**config.mk**
```make
export PLATFORM = asap7
export DESIGN_NAME = mem_dump_streamer
export DESIGN_NICKNAME = d
export VERILOG_FILES = /design/src/rtl/mem_dump_streamer.sv
export SDC_FILE = /design/constraint.sdc
export NUM_CORES = 1
export LEC_CHECK = 0
export BUFFER_PORTS_ARGS = -buffer_cell BUFx2_ASAP7_75t_R
export CAP_MARGIN = 20
export CORE_UTILIZATION = 50
export CORNER = BC
export CTS_CLUSTER_SIZE = 20
export DETAILED_ROUTE_END_ITERATION = 8
export GPL_ROUTABILITY_DRIVEN = 1
export PLACE_DENSITY_LB_ADDON = 0.15
export SLEW_MARGIN = 20
export SYNTH_ARGS = -nofsm -noshare
export SYNTH_HDL_FRONTEND = slang
export SYNTH_SLANG_ARGS = --single-unit
```
**constraint.sdc**
```tcl
# times in ps, capacitances in fF
create_clock -name clk -period 200 [get_ports clk]
set_clock_uncertainty 20 [all_clocks]
set_input_delay 10 -clock clk [delete_from_list [all_inputs] [get_ports clk]]
set_output_delay 10 -clock clk [all_outputs]
set_load 5 [all_outputs]
```
**src/rtl/mem_dump_streamer.sv**
```systemverilog
// mem_dump_streamer
//   Walks data memory from word 0 to DUMP_LEN-1 through a 1-cycle-latency read
//   port and serialises each word MS byte first onto a valid/ready byte stream
//   for the UART transmitter. Used for post-run memory dumps.
// Ports
//   clk, reset     clock (rising edge), asynchronous active-high reset
//   start_i        1-cycle dump request, honoured only when idle
//   abort_i        synchronous cancel of a dump in progress
//   mem_addr_o     word address to memory
//   mem_rd_en_o    read strobe; mem_rdata_i valid the following cycle
//   mem_rdata_i    read data
//   tx_data_o      byte to UART
//   tx_valid_o     tx_data_o valid
//   tx_ready_i     UART accepts byte when tx_valid_o && tx_ready_i
//   busy_o         high whenever a dump is in progress (including DONE)
//   done_o         1-cycle pulse after the final byte is accepted
module mem_dump_streamer #(
  parameter int unsigned ADDR_W   = 16,
  parameter int unsigned DATA_W   = 16,
  parameter int unsigned DUMP_LEN = 256
) (
  input  logic              clk,
  input  logic              reset,
  input  logic              start_i,
  input  logic              abort_i,
  output logic [ADDR_W-1:0] mem_addr_o,
  output logic              mem_rd_en_o,
  input  logic [DATA_W-1:0] mem_rdata_i,
  output logic [7:0]        tx_data_o,
  output logic              tx_valid_o,
  input  logic              tx_ready_i,
  output logic              busy_o,
  output logic              done_o
);

  localparam int unsigned BYTES = DATA_W / 8;
  localparam int unsigned IDX_W = (BYTES > 1) ? $clog2(BYTES) : 1;
  localparam logic [ADDR_W-1:0] LAST_ADDR = ADDR_W'(DUMP_LEN - 1);
  localparam logic [IDX_W-1:0]  LAST_IDX  = IDX_W'(BYTES - 1);

  typedef enum logic [2:0] {
    IDLE = 3'd0,
    READ = 3'd1,
    WAIT = 3'd2,
    SEND = 3'd3,
    DONE = 3'd4
  } state_t;

  state_t            state_q, state_d;
  logic [ADDR_W-1:0] addr_q, addr_d;
  logic [IDX_W-1:0]  idx_q, idx_d;
  logic [DATA_W-1:0] shift_q, shift_d;
  logic              rd_en_q, tx_valid_q, busy_q, done_q;

  // Next-state and datapath update; abort outranks start and byte acceptance.
  always_comb begin
    state_d = state_q;
    addr_d  = addr_q;
    idx_d   = idx_q;
    shift_d = shift_q;
    unique case (state_q)
      IDLE: begin
        if (start_i && !abort_i) begin
          state_d = READ;
          addr_d  = '0;
        end
      end
      READ: begin
        state_d = abort_i ? IDLE : WAIT;
      end
      WAIT: begin
        if (abort_i) begin
          state_d = IDLE;
        end else begin
          state_d = SEND;
          shift_d = mem_rdata_i;
          idx_d   = '0;
        end
      end
      SEND: begin
        if (abort_i) begin
          state_d = IDLE;
        end else if (tx_ready_i) begin
          shift_d = shift_q << 8;
          idx_d   = idx_q + IDX_W'(1);
          if (idx_q == LAST_IDX) begin
            if (addr_q == LAST_ADDR) begin
              state_d = DONE;
            end else begin
              state_d = READ;
              addr_d  = addr_q + ADDR_W'(1);
            end
          end
        end
      end
      DONE: begin
        state_d = IDLE;
      end
      default: begin
        state_d = IDLE;
      end
    endcase
  end

  // State, datapath and output registers; strobes are decoded from the next state
  // so each output is a flop that tracks the state it belongs to.
  always_ff @(posedge clk or posedge reset) begin
    if (reset) begin
      state_q    <= IDLE;
      addr_q     <= '0;
      idx_q      <= '0;
      shift_q    <= '0;
      rd_en_q    <= 1'b0;
      tx_valid_q <= 1'b0;
      busy_q     <= 1'b0;
      done_q     <= 1'b0;
    end else begin
      state_q    <= state_d;
      addr_q     <= addr_d;
      idx_q      <= idx_d;
      shift_q    <= shift_d;
      rd_en_q    <= (state_d == READ);
      tx_valid_q <= (state_d == SEND);
      busy_q     <= (state_d != IDLE);
      done_q     <= (state_d == DONE);
    end
  end

  assign mem_addr_o  = addr_q;
  assign mem_rd_en_o = rd_en_q;
  assign tx_data_o   = shift_q[DATA_W-1 -: 8];
  assign tx_valid_o  = tx_valid_q;
  assign busy_o      = busy_q;
  assign done_o      = done_q;

endmodule

```
==> impl_metrics.json, run 1 <==
{
  "yosys-top-cells-count": "INVx1 (45), DFFASRHQNx1 (39), BUFx2 (17)",
  "worst_r2r_endpoint": "mem_addr_o[15]",
  "postPlaceCellArea_um2": 41.1,
  "finalHoldViolations": 0,
  "synthSimpleGateAreaFrac_pct": 19.3,
  "min_path_cells": 6,
  "finalSetupTns_ps": -208,
  "clock_path_buffers": 2,
  "cp-start-kind": "flop",
  "p_leak_nw": 27.7,
  "cts_tree": "done",
  "htreeDepth": 2,
  "m2_length_um": 248,
  "cellPowerDensity_nw_per_um2": 15700,
  "fin_area_um2": 47.9,
  "num_rows": 29,
  "synthArstFlopShare_pct": 100,
  "period_needed_ps": 223,
  "max_slew_margin_pct": 70.2,
  "grt_pass1_wl_mm": 1.26,
  "crit_path_end_kind": "flop",
  "wl_m3_um": 396,
  "drive_gt1_share_pct": 49.8,
  "die_area_um2": 102,
  "path_max_fanout": 4,
  "synth_seq_area_share_pct": 45.2,
  "fmax_mhz": 4490,
  "synth_compound_area_share_pct": 24.8,
  "hold_path_class": "in -> reg",
  "grt_overflow_total": 0,
  "clk_latency_ps": 41,
  "dr.pass1.iters": 4,
  "postSynthCellCount": 239,
  "ys_seq_elements": 39,
  "synth_xor_area_share_pct": 0,
  "crit_required_ps": 219,
  "cap_violations": 0,
  "startpoint": "mem_addr_o[6]",
  "synth_top_cell_by_area": "DFFASRHQNx1",
  "grt_use_total_pct": 9.76,
  "rsz0062_at_grt": "true",
  "core-area_um2": 63.0,
  "hold_ws_ps": 3.02,
  "synthAdderAreaFrac_pct": 0,
  "m4_length_um": 112,
  "viasPerCell": 6.22,
  "synth_cell_types": 27,
  "reg2reg_from": "mem_addr_o[6]",
  "start_util_pct": 51.9,
  "io_pins": 49,
  "yosys-top-cells-area": "DFFASRHQNx1 (45%), AO221x1 (6.7%), INVx1 (6.0%), AO22x2 (4.5%), NOR2x1 (4.0%)",
  "cts_sinks": 39,
  "drc": 0,
  "grt_pass1_vias": 2815,
  "numPortBuffers": 48,
  "synth_top_area_share_pct": 45.2,
  "wire_per_inst_um": 1.67,
  "dp_slack_ps": -22.2,
  "ys_warn_count": 1,
  "layout.cells.non_filler": 476,
  "fill_cells": 336,
  "detail-route-antenna-nets": 0,
  "gp_congestion": 0.582,
  "status": "complete, but fails checks",
  "worst_slack_ps": -22.7,
  "violations": "negative setup slack",
  "power.total_mw": 0.754,
  "fin_util_pct": 76.1,
  "fp.dieH_um": 10.1,
  "yosys.cell_count.top_type": "INVx1",
  "hpwlAfterDp_um": 461,
  "die_x_um": 10.1,
  "vias": 2962,
  "setup_violations": 17,
  "cts_buffers": 5,
  "cts-root-buf": "BUFx2",
  "reg2reg_depth": 5,
  "peakVddDrop_mv": 6.74,
  "synth_flop_cell": "DFFASRHQNx1",
  "min_to": "shift_q[7]",
  "grt_max_degree": 40,
  "critical_path_class": "reg -> reg",
  "drt-initial-drc-count": 70,
  "drv_slew": 0,
  "arrival_ps": 241,
  "syn_area_um2": 32.7,
  "reg2reg_setup_slack_ps": -23,
  "tightest_slew_ps": 95.2,
  "period_share_pct": 111,
  "drt_wl_total_um": 794,
  "hp-start": "mem_rdata_i[7]",
  "nNetsFinal": 438,
  "path_clk_slew_ps": 30,
  "area_delta_synth_final_pct": 46.5,
  "dp_cells": 395,
  "synth_comb_area_leader": "compound AO/OA/AOI/OAI gates",
  "n_antenna_cell": 0,
  "postSynthAreaPerCell_um2": 0.137
}
[critical path, cell delays in order, from the launching register on]
cell         delay, ps
DFFASRHQNx1         47
OR5x1               45
OR5x1               42
OR3x1               26
AO221x1             21
AO22x2              18
[cells by family after synthesis]
kind of cell    Yosys count
buf+inv                  64
compound gates           66
other cells               1
flops                    39
simple gates             69
[cell usage in the layout, fill, tap and decap left out, types with 8 or more instances in the layout]
cell / count
DFFASRHQNx1: 39
INVx1: 43
BUFx3: 32
AOI21x1: 8
TIEHIx1: 39
AO22x2: 14
OA211x2: 9
AO221x1: 15
AO21x1: 12
NAND2x1: 8
BUFx2: 115
NOR2x1: 15
AND3x1: 11
[report_power, final]
part           total (mW)  leakage [nW]  internal, mW  switching, mW
Clock               0.184         0.576        0.0753          0.109
Sequential          0.306          4.24         0.275         0.0310
Combinational       0.264          22.9         0.124          0.140
Total               0.754          27.7         0.474          0.280
[flip-flops by register name (all words and copies together) (netlist names)]
register and count:
state_q 2, done_o 1, tx_valid_o 1, shift_q 16
mem_rd_en_o 1, idx_q 1, busy_o 1, mem_addr_o 16
[metal layers]
metal | global-route usage (%) | up-vias | part of all wire, %
M7 | 0 | - | 0
M6 | 0 | 0 | 0
M5 | 3.51 | 0 | 4.5
M4 | 3.45 | 41 | 14
M3 | 20.0 | 223 | 50
M2 | 20.8 | 1560 | 31
M1 | - | 1138 | -
[cell type report]
cell class / count / area, µm² / share of cell area (%)
clock buffers: 6 / 0.598 / 1.25
inverters: 45 / 2.00 / 4.17
well taps: 58 / 1.69 / 3.53
flip-flops and latches: 39 / 14.8 / 30.8
multi-input cells: 139 / 15.2 / 31.6
clock inverters: 2 / 0.175 / 0.365
repair buffers: 148 / 11.8 / 24.6
tie cells: 39 / 1.71 / 3.56
[worst max path at each step]
stage          slack (ps)  cells past startpoint              to
2_1_floorplan         -20                      5  mem_addr_o[15]
3_5_place_dp          -22                      5  mem_addr_o[15]
5_1_grt               -25                      5  mem_addr_o[15]
4_1_cts               -20                      5  mem_addr_o[15]
3_3_place_gp          -21                      5  mem_addr_o[15]
6_report              -23                      5  mem_addr_o[15]
[repair_timing]
item                                    CTS  global route
hold endpoints to repair                 75             1
setup buffers                             4             3
pin swaps                                15             8
hold buffers                             61             1
gates resized for setup                  12             3
cloned                                    3             1
endpoints found under the setup margin   17            27
No activity file was read; power rests on OpenSTA's default activity.
==> run 2: changes to the inputs <==
Settings changed: CORE_UTILIZATION 50 to 39.
==> run 2 against run 1 <==
The run ends with negative hold slack, negative setup slack unresolved. Maximum frequency increased by 2.0%. Worst hold slack worse by 3.3 ps. Routed wire length fell by 8.1%. Via count is 4.3% lower. Critical endpoint unchanged. Largest power group unchanged.
==> impl_metrics.json, run 2 (synthesis gave the netlist of run 1 again) <==
{
  "cp_cell_sequence": "OR5x1 > OR5x1 > OR3x1 > AO221x1 > AO22x2",
  "drt-initial-drc-count": 95,
  "finalHoldViolations": 1,
  "crit_path_frequent_cell": "OR5x1",
  "period_needed_ps": 218,
  "crit_required_ps": 220,
  "gp_congestion": 0.557,
  "fmax_mhz": 4580,
  "drive_gt1_share_pct": 47.8,
  "switchingPower_mw": 0.259,
  "finalSetupTns_ps": -221,
  "cap_violations": 0,
  "cp_slowest_cell": "DFFASRHQNx1",
  "clock_path_buffers": 2,
  "grt_pass1_vias": 2715,
  "postPlaceCellArea_um2": 41.3,
  "fp.dieH_um": 11.2,
  "cts_buffers": 5,
  "n_antenna_cell": 0,
  "rsz0062_at_grt": "true",
  "p_seq_share_pct": 41.8,
  "peakVddDrop_mv": 4.15,
  "hpwlAfterDp_um": 475,
  "numPortBuffers": 48,
  "drt_wl_total_um": 730,
  "grt_pass1_wl_mm": 1.19,
  "critical_path.max_stage_delay_ps": 47,
  "layout_commonest_cell": "BUFx2",
  "tightest_slew_ps": 89.2,
  "drc": 0,
  "worst_slack_ps": -18.4,
  "seqCellArea_um2": 14.8,
  "path_clk_slew_ps": 26,
  "num_rows": 33,
  "grt_use_total_pct": 7.34,
  "cts-root-buf": "BUFx2",
  "setup_violations": 16,
  "arrival_ps": 238,
  "area_delta_synth_final_pct": 43.9,
  "dp_cells": 402,
  "clk_latency_ps": 39,
  "start_util_pct": 40.2,
  "multi_input_area_um2": 15.1,
  "drv_slew": 0,
  "grt_overflow_total": 0,
  "swShare_pct": 35.3,
  "violations": "negative hold slack, negative setup slack",
  "wire_per_inst_um": 1.55,
  "hold_path_class": "in -> async",
  "hold_ws_ps": -0.256,
  "vias": 2836,
  "path_max_fanout": 5,
  "dr.pass1.iters": 4,
  "status": "complete, but fails checks",
  "layout.cells.non_filler": 472,
  "crit_path_end_kind": "flop",
  "period_share_pct": 109,
  "detail-route-antenna-nets": 0,
  "cellPowerDensity_nw_per_um2": 15600,
  "fin_area_um2": 47.0,
  "grt_max_degree": 40,
  "dp_slack_ps": -27.7,
  "io_pins": 49,
  "clkPwrFrac_pct": 23.2,
  "cts_sinks": 39,
  "p_leak_nw": 26.2,
  "fill_cells": 474,
  "max_slew_margin_pct": 72.1,
  "nNetsFinal": 426,
  "die_area_um2": 124,
  "die_x_um": 11.2,
  "power.total_mw": 0.735,
  "comb_power_share_pct": 35.0,
  "critical_path_class": "reg -> reg",
  "viasPerCell": 6.01,
  "cp-start-kind": "flop",
  "htreeDepth": 2,
  "p_int_mw": 0.476,
  "final_cell_mix": "BUFx2 (109), INVx1 (43), DFFASRHQNx1 (39), TIEHIx1 (39), BUFx3 (29)",
  "cts_tree": "done",
  "core-area_um2": 81.3
}
## run 2: critical path: cells and delay by family, from the launching register on
kind               cells  cell delay (ps)
and+or+nand+nor        3              111
AOI/OAI and AO/OA      2               39
DFF                    1               47
## run 2: final timing paths
path                                       from        endpoint  slack [ps]  cells after the start
worst max-delay path              mem_addr_o[6]  mem_addr_o[15]         -18                      5
worst min-delay path                      reset     shift_q[12]        -0.3                      5
worst max register to register    mem_addr_o[6]  mem_addr_o[15]         -18                      5
worst min register to register      shift_q[10]     shift_q[10]          19                      1
max in group asynchronous                 reset      shift_q[3]         136                      5
min in group clk                mem_rdata_i[11]     shift_q[11]           1                      6
## run 2: metrics by stage
stage          utilization [%]  hold WS [ps]
2_1_floorplan                -         -14.3
3_3_place_gp              50.8          3.56
3_5_place_dp              50.8          3.29
4_1_cts                   57.1        0.0773
5_1_grt                   57.9        0.0479
6_report                  57.9        -0.256
## run 2: area by class of cell
| type | count | area share [%] |
|---|---|---|
| inverters | 45 | 4.25 |
| multi-input cells | 139 | 32.0 |
| repair buffers | 136 | 23.0 |
| well taps | 66 | 4.09 |
| clock buffers | 8 | 1.58 |
| tie cells | 39 | 3.63 |
| flip-flops and latches | 39 | 31.4 |
## run 2: routing by layer
metal  routed length [µm]  part of all wire (%)  up-vias  track usage [%]
M5                     33                   4.5        0             3.02
M2                    278                    38     1521             16.4
M4                     74                    10       33             1.89
M7                      0                     0        -                0
M6                      0                     0        0                0
M1                      -                     -     1114                -
M3                    344                    47      168             14.5
## run 2: timing repair
item | CTS | global route
setup buffers | 1 | 3
hold endpoints to repair | 77 | 1
resized for setup | 5 | 5
hold buffers | 53 | 1
endpoints found under the setup margin | 18 | 26
cloned | 3 | 1
pin swaps | 8 | 4
## run 2: power by group through the flow
stage          combinational [mW]  clock (mW)  sequential [mW]
2_1_floorplan               0.185           0            0.310
3_5_place_dp                0.221           0            0.315
3_3_place_gp                0.221           0            0.314
6_report                    0.257       0.171            0.307
5_1_grt                     0.269       0.182            0.309
4_1_cts                     0.252       0.173            0.307
==> run 3: changes to the inputs <==
Settings changed: CORE_ASPECT_RATIO set to 0.8, CORE_UTILIZATION 39 to 44, PLACE_DENSITY set to 0.74, PLACE_DENSITY_LB_ADDON 0.15 to not set.
==> run 3 against run 2 <==
The flow finishes with violations (negative setup slack). Non-clock buffer count increased by 8. Setup slack got worse by 4.0 ps. Critical path type unchanged. Worst hold slack improved by 0.83 ps. Core utilization rose by 7.4 points. Sequential power barely moved. Via count up 5.2%. Clock power increased by 5%. Global-route usage grew 1.1 points. First-iteration DRC count rose by 7.4%. Register-to-register slack got worse by 4 ps.
==> impl_metrics.json, run 3 (synthesis gave the netlist of run 1 again) <==
{
  "fmax_mhz": 4500,
  "reg2reg_depth": 6,
  "io_pins": 49,
  "rsz0062_at_grt": "true",
  "dr.pass1.iters": 4,
  "cap_violations": 0,
  "fp.dieH_um": 9.71,
  "hp-start": "mem_rdata_i[14]",
  "grt_use_total_pct": 8.39,
  "cellPowerDensity_nw_per_um2": 15800,
  "reg2reg_from": "mem_addr_o[5]",
  "hold_ws_ps": 0.577,
  "arrival_ps": 241,
  "gp_congestion": 0.574,
  "path_max_fanout": 4,
  "cts_buffers": 5,
  "detail-route-antenna-nets": 0,
  "htreeDepth": 2,
  "status": "complete, but fails checks",
  "crit_required_ps": 219,
  "final_cell_mix": "BUFx2 (108), INVx1 (44), DFFASRHQNx1 (39), TIEHIx1 (39), BUFx3 (36)",
  "period_share_pct": 111,
  "start_util_pct": 45.0,
  "grt_pass1_wl_mm": 1.24,
  "grt_overflow_total": 0,
  "p_seq_share_pct": 40.8,
  "worst_slack_ps": -22.4,
  "drv_slew": 0,
  "cts-root-buf": "BUFx2",
  "layout_commonest_cell": "BUFx2",
  "core-area_um2": 72.7,
  "p_int_mw": 0.485,
  "peakVddDrop_mv": 5.42,
  "reg2reg_setup_slack_ps": -22,
  "drc": 0,
  "finalHoldViolations": 0,
  "drive_gt1_share_pct": 48.7,
  "min_path_cells": 6,
  "drt_wl_total_um": 800,
  "cp-start-kind": "flop",
  "clkPwrFrac_pct": 24.0,
  "worst_r2r_endpoint": "mem_addr_o[10]",
  "cts_sinks": 39,
  "clk_latency_ps": 39,
  "hold_path_class": "in -> reg",
  "nNetsFinal": 433,
  "critical_path_class": "reg -> reg",
  "wire_per_inst_um": 1.71,
  "grt_max_degree": 40,
  "swShare_pct": 35.5,
  "die_area_um2": 113,
  "drt-initial-drc-count": 102,
  "tightest_slew_ps": 98.2,
  "area_delta_synth_final_pct": 45.0,
  "violations": "negative setup slack",
  "n_antenna_cell": 0,
  "cts_tree": "done",
  "setup_violations": 23,
  "path_clk_slew_ps": 26,
  "grt_pass1_vias": 2702,
  "crit_path_end_kind": "flop",
  "hpwlAfterDp_um": 497,
  "min_to": "shift_q[14]",
  "viasPerCell": 6.36,
  "power.total_mw": 0.752,
  "comb_power_share_pct": 35.2,
  "p_leak_nw": 27.3,
  "switchingPower_mw": 0.267,
  "period_needed_ps": 222,
  "die_x_um": 11.6,
  "numPortBuffers": 48,
  "clock_path_buffers": 2,
  "max_slew_margin_pct": 69.3,
  "vias": 2983,
  "num_rows": 28
}
run 3: cell count changes in the layout (fill, tap and decap cells not counted), sizes merged:
| cell | before | now |
|---|---|---|
| BUF | 144 | 152 |
| OR3 | 10 | 9 |
| OA21 | 4 | 3 |
| AO21 | 14 | 15 |
run 3: layer usage:
metal  vias up  track usage [%]  part of all wire, %  wire length, µm
M2        1590             19.6                   36              290
M5           0             3.05                  4.0               32
M4          44             2.12                   12               95
M3         223             16.3                   48              382
M6           0                0                    0                0
M7           -                0                    0                0
M1        1126                -                    -                -
run 3: how the worst max path moves through the flow:
stage	start	to	slack, ps	cells after the start
after global placement	mem_addr_o[6]	mem_addr_o[10]	-15	6
after CTS	mem_addr_o[6]	mem_addr_o[10]	-20	6
after global routing	mem_addr_o[4]	mem_addr_o[10]	-26	6
final	mem_addr_o[5]	mem_addr_o[10]	-22	6
after floorplan	mem_addr_o[6]	mem_addr_o[15]	-20	5
after detailed placement	mem_addr_o[6]	mem_addr_o[10]	-19	6
run 3: timing repair:
item | CTS | global route
hold buffers | 52 | 2
resized for setup | 8 | 5
endpoints found under the hold margin | 76 | 8
cloned | 3 | 2
pin swaps | 7 | 7
setup endpoints to repair | 17 | 25
setup buffers | 1 | 5
run 3: layout make-up:
cell class,instances,area (µm²)
fillers,383,25.2
repair buffers,144,11.5
well taps,56,1.63
tie cells,39,1.71
flip-flops and latches,39,14.8
clock buffers,8,0.787
inverters,45,1.98
multi-input cells,138,15.0
run 3: per-stage QoR:
stage / utilization (%) / setup slack [ps] / setup TNS [ps] / cell area, µm² / instances
3_5_place_dp: 56.9 / -18.5 / -214 / 41.3 / 396
5_1_grt: 65.3 / -25.6 / -283 / 47.4 / 469
6_report: 65.3 / -22.4 / -222 / 47.4 / 469
3_3_place_gp: 56.9 / -15.5 / -162 / 41.3 / 396
2_1_floorplan: - / -20.4 / -167 / 34.5 / 277
4_1_cts: 63.9 / -20.0 / -209 / 46.5 / 460
run 3: worst max-delay path, cell delays in order, from the launching register on:
cell and delay, ps:
DFFASRHQNx1 46, OR5x1 45, BUFx3 19, OR3x4 33
OR2x2 19, AO221x1 20, AO22x2 18
run 3: power by group through the flow:
stage	clock (mW)	sequential [mW]	combinational [mW]
4_1_cts	0.182	0.306	0.255
2_1_floorplan	0	0.310	0.185
3_5_place_dp	0	0.314	0.230
3_3_place_gp	0	0.312	0.228
6_report	0.180	0.307	0.264
5_1_grt	0.191	0.309	0.275
